**src/rtl/fuzzy_mmio_pkg.sv**
```systemverilog
// Shared definitions for the fuzzy coprocessor MMIO master: register map,
// CTRL/STATUS bit positions, FSM state encoding and small address helpers.
package fuzzy_mmio_pkg;

    localparam int DATA_W = 8;
    localparam int ADDR_W = 8;

    // Slave register map
    localparam logic [ADDR_W-1:0] ADDR_CTRL          = 8'h00;
    localparam logic [ADDR_W-1:0] ADDR_STATUS        = 8'h01;
    localparam logic [ADDR_W-1:0] ADDR_T_IN          = 8'h02;
    localparam logic [ADDR_W-1:0] ADDR_DT_IN         = 8'h03;
    localparam logic [ADDR_W-1:0] ADDR_G_OUT         = 8'h04;
    localparam logic [ADDR_W-1:0] ADDR_T_PARAM_BASE  = 8'h10;
    localparam logic [ADDR_W-1:0] ADDR_DT_PARAM_BASE = 8'h20;

    // CTRL / STATUS bit positions
    localparam int CTRL_START_BIT    = 0;
    localparam int CTRL_INIT_BIT     = 1;
    localparam int CTRL_REG_MODE_BIT = 2;
    localparam int CTRL_DT_MODE_BIT  = 3;
    localparam int STATUS_VALID_BIT  = 0;

    // Membership-function parameter set: 12 bytes for T, 12 for dT
    localparam int NUM_PARAMS       = 24;
    localparam int PARAMS_PER_INPUT = 12;

    typedef enum logic [3:0] {
        ST_IDLE,
        ST_CFG_WR,
        ST_CFG_INIT,
        ST_WR_T,
        ST_WR_DT,
        ST_WR_START,
        ST_POLL_RD,
        ST_POLL_CAP,
        ST_G_RD,
        ST_G_CAP,
        ST_ABORT,      // cycle in which the abort CTRL write is on the bus
        ST_OUT
    } state_t;

    // Bus address of parameter byte k (0..23)
    function automatic logic [ADDR_W-1:0] param_addr(input logic [4:0] k);
        if (k < 5'(PARAMS_PER_INPUT)) begin
            return ADDR_T_PARAM_BASE + {3'b000, k};
        end
        return ADDR_DT_PARAM_BASE + {3'b000, k - 5'(PARAMS_PER_INPUT)};
    endfunction

    // CTRL register value with the given command and mode bits
    function automatic logic [DATA_W-1:0] ctrl_word(input logic start_bit, input logic init_bit,
                                                   input logic reg_mode_bit, input logic dt_mode_bit);
        logic [DATA_W-1:0] w;
        w                    = '0;
        w[CTRL_START_BIT]    = start_bit;
        w[CTRL_INIT_BIT]     = init_bit;
        w[CTRL_REG_MODE_BIT] = reg_mode_bit;
        w[CTRL_DT_MODE_BIT]  = dt_mode_bit;
        return w;
    endfunction

endpackage

```
**src/rtl/fuzzy_mmio_master_xfer.sv**
```systemverilog
// Single-access bus engine: turns a one-cycle read/write request into one
// registered bus cycle, and flags the cycle in which read data is valid.
module mmio_xfer
    import fuzzy_mmio_pkg::*;
(
    input  logic              clk,
    input  logic              srst,
    input  logic              req_wr,
    input  logic              req_rd,
    input  logic [ADDR_W-1:0] req_addr,
    input  logic [DATA_W-1:0] req_wdata,
    output logic              cs,
    output logic              rd,
    output logic              wr,
    output logic [ADDR_W-1:0] addr,
    output logic [DATA_W-1:0] wdata,
    input  logic [DATA_W-1:0] rdata,
    output logic              rd_valid,
    output logic [DATA_W-1:0] rd_data
);

    logic              cs_reg;
    logic              rd_reg;
    logic              wr_reg;
    logic [ADDR_W-1:0] addr_reg;
    logic [DATA_W-1:0] wdata_reg;
    logic              rd_pending_reg;

    // Launch the requested access on the next cycle; address/data are zero when idle
    always_ff @(posedge clk) begin
        if (srst) begin
            cs_reg         <= 1'b0;
            rd_reg         <= 1'b0;
            wr_reg         <= 1'b0;
            addr_reg       <= '0;
            wdata_reg      <= '0;
            rd_pending_reg <= 1'b0;
        end else begin
            cs_reg         <= req_wr | req_rd;
            wr_reg         <= req_wr;
            rd_reg         <= req_rd & ~req_wr;
            addr_reg       <= (req_wr | req_rd) ? req_addr : '0;
            wdata_reg      <= req_wr ? req_wdata : '0;
            rd_pending_reg <= rd_reg;
        end
    end

    assign cs       = cs_reg;
    assign rd       = rd_reg;
    assign wr       = wr_reg;
    assign addr     = addr_reg;
    assign wdata    = wdata_reg;
    assign rd_valid = rd_pending_reg;
    assign rd_data  = rdata;

endmodule

```
**src/rtl/fuzzy_mmio_master.sv**
```systemverilog
// Bus initiator for the fuzzy coprocessor: loads membership parameters on
// request, and per sample writes inputs, starts, polls STATUS, reads G_out.
// Each state's next-state logic requests the access that is on the bus
// during the following state, so strobes come straight from registers.
module fuzzy_mmio_master
    import fuzzy_mmio_pkg::*;
#(
    parameter int POLL_MAX = 255
) (
    input  logic                   clk,
    input  logic                   rst,
    input  logic                   cfg_load,
    input  logic [NUM_PARAMS*8-1:0] cfg_params,
    output logic                   cfg_busy,
    input  logic                   reg_mode,
    input  logic                   dt_mode,
    input  logic                   s_valid,
    output logic                   s_ready,
    input  logic [DATA_W-1:0]      s_T,
    input  logic [DATA_W-1:0]      s_dT,
    output logic                   m_valid,
    input  logic                   m_ready,
    output logic [DATA_W-1:0]      m_G,
    output logic                   m_timeout,
    output logic                   cs,
    output logic                   rd,
    output logic                   wr,
    output logic [ADDR_W-1:0]      addr,
    output logic [DATA_W-1:0]      wdata,
    input  logic [DATA_W-1:0]      rdata
);

    localparam logic [8:0] POLL_LIMIT = 9'(POLL_MAX);

    state_t            state_reg, state_next;
    logic [4:0]        idx_reg, idx_next;
    logic [7:0]        poll_cnt_reg, poll_cnt_next;
    logic [DATA_W-1:0] dt_reg, dt_next;
    logic [DATA_W-1:0] m_g_reg, m_g_next;
    logic              m_timeout_reg, m_timeout_next;
    logic              s_ready_reg;

    logic              req_wr, req_rd;
    logic [ADDR_W-1:0] req_addr;
    logic [DATA_W-1:0] req_wdata;
    logic              rd_valid;
    logic [DATA_W-1:0] rd_data;
    logic [4:0]        idx_inc;

    // Parameter bytes as an array, byte k = cfg_params[8k+7:8k]
    logic [DATA_W-1:0] param_bytes [NUM_PARAMS];
    for (genvar gi = 0; gi < NUM_PARAMS; gi++) begin : g_param_bytes
        assign param_bytes[gi] = cfg_params[8*gi +: 8];
    end

    assign idx_inc = idx_reg + 5'd1;

    // Next-state logic plus the bus request for the access in the next state
    always_comb begin
        state_next     = state_reg;
        idx_next       = idx_reg;
        poll_cnt_next  = poll_cnt_reg;
        dt_next        = dt_reg;
        m_g_next       = m_g_reg;
        m_timeout_next = m_timeout_reg;
        req_wr         = 1'b0;
        req_rd         = 1'b0;
        req_addr       = '0;
        req_wdata      = '0;
        case (state_reg)
            ST_IDLE: begin
                // s_ready_reg is low only in the first cycle out of reset
                if (s_ready_reg) begin
                    if (cfg_load) begin
                        state_next = ST_CFG_WR;
                        idx_next   = 5'd0;
                        req_wr     = 1'b1;
                        req_addr   = param_addr(5'd0);
                        req_wdata  = param_bytes[0];
                    end else if (s_valid) begin
                        state_next = ST_WR_T;
                        dt_next    = s_dT;
                        req_wr     = 1'b1;
                        req_addr   = ADDR_T_IN;
                        req_wdata  = s_T;
                    end
                end
            end
            ST_CFG_WR: begin
                req_wr = 1'b1;
                if (idx_reg == 5'(NUM_PARAMS - 1)) begin
                    state_next = ST_CFG_INIT;
                    req_addr   = ADDR_CTRL;
                    req_wdata  = ctrl_word(1'b0, 1'b1, reg_mode, dt_mode);
                end else begin
                    idx_next  = idx_inc;
                    req_addr  = param_addr(idx_inc);
                    req_wdata = param_bytes[idx_inc];
                end
            end
            ST_CFG_INIT: begin
                state_next = ST_IDLE;
            end
            ST_WR_T: begin
                state_next = ST_WR_DT;
                req_wr     = 1'b1;
                req_addr   = ADDR_DT_IN;
                req_wdata  = dt_reg;
            end
            ST_WR_DT: begin
                state_next = ST_WR_START;
                req_wr     = 1'b1;
                req_addr   = ADDR_CTRL;
                req_wdata  = ctrl_word(1'b1, 1'b0, reg_mode, dt_mode);
            end
            ST_WR_START: begin
                state_next    = ST_POLL_RD;
                poll_cnt_next = 8'd0;
                req_rd        = 1'b1;
                req_addr      = ADDR_STATUS;
            end
            ST_POLL_RD: begin
                state_next = ST_POLL_CAP;
            end
            ST_POLL_CAP: begin
                if (rd_valid && rd_data[STATUS_VALID_BIT]) begin
                    state_next = ST_G_RD;
                    req_rd     = 1'b1;
                    req_addr   = ADDR_G_OUT;
                end else if (({1'b0, poll_cnt_reg} + 9'd1) == POLL_LIMIT) begin
                    // Give up: clear start in the slave and report a timeout
                    state_next     = ST_ABORT;
                    m_g_next       = '0;
                    m_timeout_next = 1'b1;
                    req_wr         = 1'b1;
                    req_addr       = ADDR_CTRL;
                    req_wdata      = ctrl_word(1'b0, 1'b0, reg_mode, dt_mode);
                end else begin
                    state_next    = ST_POLL_RD;
                    poll_cnt_next = poll_cnt_reg + 8'd1;
                    req_rd        = 1'b1;
                    req_addr      = ADDR_STATUS;
                end
            end
            ST_G_RD: begin
                state_next = ST_G_CAP;
            end
            ST_G_CAP: begin
                state_next     = ST_OUT;
                m_g_next       = rd_data;
                m_timeout_next = 1'b0;
            end
            ST_ABORT: begin
                state_next = ST_OUT;
            end
            ST_OUT: begin
                if (m_ready) begin
                    state_next = ST_IDLE;
                end
            end
            default: begin
                state_next = ST_IDLE;
            end
        endcase
    end

    // State and datapath registers
    always_ff @(posedge clk) begin
        if (rst) begin
            state_reg     <= ST_IDLE;
            idx_reg       <= '0;
            poll_cnt_reg  <= '0;
            dt_reg        <= '0;
            m_g_reg       <= '0;
            m_timeout_reg <= 1'b0;
            s_ready_reg   <= 1'b0;
        end else begin
            state_reg     <= state_next;
            idx_reg       <= idx_next;
            poll_cnt_reg  <= poll_cnt_next;
            dt_reg        <= dt_next;
            m_g_reg       <= m_g_next;
            m_timeout_reg <= m_timeout_next;
            s_ready_reg   <= (state_next == ST_IDLE);
        end
    end

    mmio_xfer u_xfer (
        .clk       (clk),
        .srst      (rst),
        .req_wr    (req_wr),
        .req_rd    (req_rd),
        .req_addr  (req_addr),
        .req_wdata (req_wdata),
        .cs        (cs),
        .rd        (rd),
        .wr        (wr),
        .addr      (addr),
        .wdata     (wdata),
        .rdata     (rdata),
        .rd_valid  (rd_valid),
        .rd_data   (rd_data)
    );

    // A pending configuration request takes the cycle away from the sample stream
    assign s_ready   = s_ready_reg & ~cfg_load;
    assign cfg_busy  = (state_reg == ST_CFG_WR) || (state_reg == ST_CFG_INIT);
    assign m_valid   = (state_reg == ST_OUT);
    assign m_G       = m_g_reg;
    assign m_timeout = m_timeout_reg;

endmodule

```
**config.mk**
```make
export PLATFORM = ihp-sg13g2
export DESIGN_NAME = fuzzy_mmio_master
export DESIGN_NICKNAME = d
export VERILOG_FILES = /design/src/rtl/fuzzy_mmio_pkg.sv /design/src/rtl/fuzzy_mmio_master_xfer.sv /design/src/rtl/fuzzy_mmio_master.sv
export SDC_FILE = /design/constraint.sdc
export NUM_CORES = 1
export LEC_CHECK = 0
export BUFFER_PORTS_ARGS = -buffer_cell sg13g2_buf_2
export CAP_MARGIN = 10
export CORE_MARGIN = 20
export CORE_UTILIZATION = 49
export CTS_CLUSTER_SIZE = 7
export DETAILED_ROUTE_END_ITERATION = 10
export PLACE_DENSITY_LB_ADDON = 0.08
export SYNTH_ARGS = -nofsm -noshare
export SYNTH_HDL_FRONTEND = slang
export SYNTH_SLANG_ARGS = --single-unit
```
**constraint.sdc**
```tcl
create_clock -name clk -period 1.8 [get_ports clk]
set_input_delay 0.18 -clock clk [delete_from_list [all_inputs] [get_ports clk]]
set_output_delay 0.18 -clock clk [all_outputs]
set_load 0.02 [all_outputs]
```
==> Yosys cells after proc, flatten, opt, wreduce, memory -nomap -nowiden <==
Index checks and enable logic that the tools add are counted.
{ "totals": {"regBits": 55, "output_inout_bits": 31, "in_bits": 223} }
{ "op_classes": {"n_reduce_logical": 15, "n_bitwise": 7, "n_mux": 52, "add_sub_neg": 6, "eq_ne": 19, "magnitude_cmp": 2} }
{ "ops": {"columns": ["cell", "count"], "rows": [
  ["8-bit 2-to-1 mux", 13],
  ["8-bit one-hot mux with 5 select lines", 2],
  ["8-bit binary-select mux with 5-bit select", 1],
  ["4-bit one-hot mux with 10 select lines", 1],
  ["4-bit 2-to-1 mux", 9],
  ["8-bit one-hot mux with 2 select lines", 2],
  ["5-bit 2-to-1 mux", 5],
  ["4-bit by 3-bit equality test with 1-bit output, second input constant", 4],
  ["4-bit equality test, second input constant", 4],
  ["1-bit 2-to-1 mux", 13],
  ["2-bit inequality test, second input constant", 6],
  ["5-bit one-hot mux with 2 select lines", 1],
  ["8-bit by 1-bit adder with 9-bit output, second input constant", 1],
  ["9-bit by 8-bit equality test with 1-bit output, second input constant", 1],
  ["8-bit by 1-bit adder with 8-bit output, second input constant", 1],
  ["4-bit by 2-bit equality test with 1-bit output, second input constant", 2],
  ["4-bit logical NOT", 2],
  ["4-bit AND reduction", 2],
  ["6-bit by 5-bit adder with 7-bit output, first input constant", 1],
  ["5-bit by 5-bit adder with 6-bit output, first input constant", 1],
  ["6-bit >= comparator, second input constant", 1],
  ["5-bit NOT with 6-bit output", 1],
  ["3-bit AND reduction", 2],
  ["2-bit nonzero test", 3],
  ["other kinds (16)", 22]
]} }

==> Depth between registers and ports, before layout <==
{ "depth": {"depth_word": 8, "ltp_mapped": 10, "mapped_depth_nobuf": 7} }

==> By module <==
A second synthesis with hierarchy kept.
{ "hier_totals": {"hier_cells": 528, "hier_area_um2": 8486.6} }
{ "modules_own_cells": {"columns": ["mod", "area_per_inst_um2", "cells_per_inst", "instances", "seq_area_each_um2"], "rows": [
  ["fuzzy_mmio_master", 7189.3, 468, 1, 1714.6],
  ["mmio_xfer", 1297.3, 60, 1, 979.8]
]} }

==> Worst setup path before layout <==
Ideal clock, no wire load.
{ "synth_timing": {"kind": "register -> register", "start": "register idx_reg[0]", "end": "register u_xfer.wdata_reg[0] (netlist: u_xfer.wdata[0])", "synth_period_minus_slack_ps": 1290, "path_slack_ps": 510, "stages_incl_launch_ff": 8, "required_time_ps": 1675, "arrival_time_ps": 1165, "n_path_buf": 4, "cell_sequence": "dfrbpq_1 > buf_8 > buf_8 > buf_4 > buf_1 > mux4_1 > a221oi_1 > a21oi_2"} }
{ "synth_via": {"elab_chain_len": 7} }
{ "synth_lines": {"columns": ["item", "line_no", "text"], "rows": [
  ["start, declared", "fuzzy_mmio_master.sv:36", "logic [4:0] idx_reg, idx_next;"],
  ["start signal, assigned", "fuzzy_mmio_master.sv:179", "idx_reg <= idx_next;"],
  ["5-bit by 1-bit adder with 5-bit output", "fuzzy_mmio_master.sv:56", "assign idx_inc = idx_reg + 5'd1;"],
  ["5-bit NOT with 6-bit output (implied by the code)", "fuzzy_mmio_master.sv:98", "req_wdata = param_bytes[idx_inc];"],
  ["8-bit binary-select mux with 5-bit select", "fuzzy_mmio_master.sv:98", null],
  ["8-bit 2-to-1 mux (implied by the code) (2 in a row)", "fuzzy_mmio_master.sv:98", null],
  ["8-bit 2-to-1 mux *", "fuzzy_mmio_master.sv:91", "if (idx_reg == 5'(NUM_PARAMS - 1)) begin"],
  ["8-bit one-hot mux with 5 select lines *", "fuzzy_mmio_master.sv:70", "case (state_reg)"],
  ["end signal, assigned", "fuzzy_mmio_master_xfer.sv:43", "wdata_reg <= req_wr ? req_wdata : '0;"],
  ["end, declared", "fuzzy_mmio_master_xfer.sv:26", "logic [DATA_W-1:0] wdata_reg;"]
]} }
Mark *: on every way between the ends. The rest lies on a longest branch, timed or not. The select of a mux whose other input is x is not followed.
A chain may end at the register's enable or synchronous reset.

==> Worst setup path after layout <==
{ "layout_timing": {"start": "register idx_reg[0]", "end": "register u_xfer.wdata_reg[6] (netlist: u_xfer.wdata[6])"} }
Same word-level chain as after synthesis.

==> summary.txt <==
Clock power frac: 0.156
CTS Hold Buffers Added: 0
final setup margin: 0.198 ns
vias after detailed routing: 5049
first-pass GRT wire length: 38.8 mm
Max VDD drop: 6.56 mV
max_cap viols: 0
Die Span Y: 170 microns
endpoints failing setup: 0
Core Region: 16200 sq um
f_max: 624 MHz
sequential share of power: 0.588
worst path arrival time: 1.72 ns
initial DRC count: 321
CP Max Fanout: 8
Tapcells: 0
initial antenna violation count: 0
Period minus WS final: 1.60 ns
switching fraction of total power: 0.214
Initial Utilization: 0.514
# IOs: 254
P_sw: 601 uW
Fin. Hold Viols: 0
antenna cells: 0
CTS max path bufs: 2
clock sink total: 53
Total GRT Usage: 0.122
YS warnings: 1
CTS tree: built
Area Growth Syn to Fin: 31.5%
post-synthesis cell area: 8340 sq um
fin crit share: 0.890
Setup crit end kind: flop
Pint: 2.21 mW
DIE AREA: 29000 sq um
number of remaining DRC errors: 0
Mean Syn Cell Area: 15.6 sq um
Worst Hold Class: input port to flop
Leak Pwr: 386 nW
largest net degree at the start of global routing: 9
chip width: 170 microns
Clock Skew: 0.00910 ns
vias per cell: 5.92
Port Buffers: 251
Post-synth top flop: dfrbpq_1
Clock transition at path regs: 0.06 ns
ratio of cells with drive above 1 in the final layout: 0.332
final core occ: 0.676
Worst Tran Pin Value: 0.381 ns
DRT Pass-1 Iters: 4
Unique masters post-synth: 39
Design Area, Final: 11000 sq um
Crit Path Category: flop to flop
setup_tns: 0 ns
vias in the first global route: 5247
Synth Instances: 536
Gate power share: 0.256
H-tree depth: 3
clk root buf: buf_4
final wirelength: 26.4 mm
register bit total from synthesis: 53
slew margin rel.: 0.848
WP data required: 1.92 ns
DR WL/cell: 30.9 microns
Placement Cell Area: 10800 sq um
max-fanout violation count: 0
pre-CTS WS: 0.234 ns
Startpoint Class: flop
pwr dens: 257 nW/um^2
post-cts resize count: 0
Clock Latency Late Sink: 0.23 ns
DP HPWL: 23.3 mm
max-slew violations: 0
status: finished, final reports clean
total CTS buffers: 9
GP Congestion: 0.644
post-route ant nets: 0
sequential fraction of the synthesis area: 0.312
setup bufs post-CTS: 0
grt ovf: 0
nets@finish: 1075
Rows: 33
RSZ-0062 raised after global routing: no
Power Total: 2.81 mW
==> layout make-up <==
cell class	count	area, sq um
sequential	53	2600
clock buffer	9	131
tie	55	399
timing repair buffer	303	2680
clock inverter	3	16.3
inverter	12	78.0
multi-input combinational	418	5060
fill	847	5260
==> cell families after synthesis <==
group,after synthesis,share of synthesized area
AND/OR/NAND/NOR,210,0.218
other,2,0.00174
multiplexers,56,0.196
XOR/XNOR,11,0.0192
buffers and inverters,63,0.0795
flip-flops,53,0.312
AO/OA/AOI/OAI,141,0.174
==> path summary, 6_finish.rpt <==
check | start | cells after the start | slack [ns] | endpoint
min reg2reg | u_xfer.rd | 1 | 0.28 | u_xfer.rd_valid
max reg2reg | idx_reg[0] | 9 | 0.20 | u_xfer.wdata[6]
min | rdata[1] | 3 | 0.12 | m_G[1]
max | idx_reg[0] | 9 | 0.20 | u_xfer.wdata[6]
==> power by group through the flow <==
stage               Clock (mW)  Sequential [mW]  Combinational, mW
detailed placement           0             1.68              0.713
floorplan                    0             1.68              0.452
finish                   0.439             1.65              0.721
CTS                      0.452             1.65              0.715
global placement             0             1.68              0.701
global route             0.499             1.65              0.772
==> per-stage QoR <==
| step | hold WS, ns | instances |
|---|---|---|
| floorplan | 0.276 | 589 |
| detailed placement | 0.271 | 841 |
| finish | 0.116 | 853 |
| global route | 0.0991 | 853 |
| CTS | 0.105 | 853 |
| global placement | 0.262 | 841 |
==> synth_stat cells (11+ instances only) <==
cell       n  area share
a21o_1    11       0.017
a21oi_1   59       0.064
a221oi_1  12       0.021
a22oi_1   33       0.043
buf_1     21       0.018
buf_2     14       0.015
dfrbpq_1  53        0.31
inv_1     11      0.0072
mux2_1    25       0.054
mux4_1    31        0.14
nand2_1   69       0.060
nand2b_1  15       0.016
nand3_1   15       0.016
nor2_1    43       0.037
nor2b_1   16       0.017
o21ai_1   25       0.027
==> layer usage <==
metal	vias up	part of all wire	wire, microns	track usage
Metal1	2594	-	-	-
Metal2	2288	0.51	13600	0.306
Metal3	167	0.44	11500	0.189
Metal4	0	0.049	1290	0.00777
Metal5	-	0	0	0
==> worst max-delay path, stage by stage, from the launching register on <==
cell      delay [ns]
dfrbpq_1        0.25
buf_2           0.16
buf_4           0.17
buf_2           0.21
buf_1           0.19
mux4_1          0.18
nand2_1         0.05
a21oi_1         0.07
nor4_1          0.14
nor2_1          0.07
==> layout by cell type (no fill, tap or decap), drive strengths merged <==
master,instances
a21o,11
a21oi,60
a221oi,12
a22oi,33
and2,8
and3,2
and4,1
buf,312
dfrbpq,53
inv,15
mux2,25
mux4,31
nand2,70
nand2b,16
nand3,15
nand3b,5
nand4,7
nor2,46
nor2b,17
nor3,8
nor4,7
o21ai,25
or2,6
or4,2
tiehi,53
tielo,2
xnor2,4
xor2,7
No activity file was read; power rests on OpenSTA's default activity.
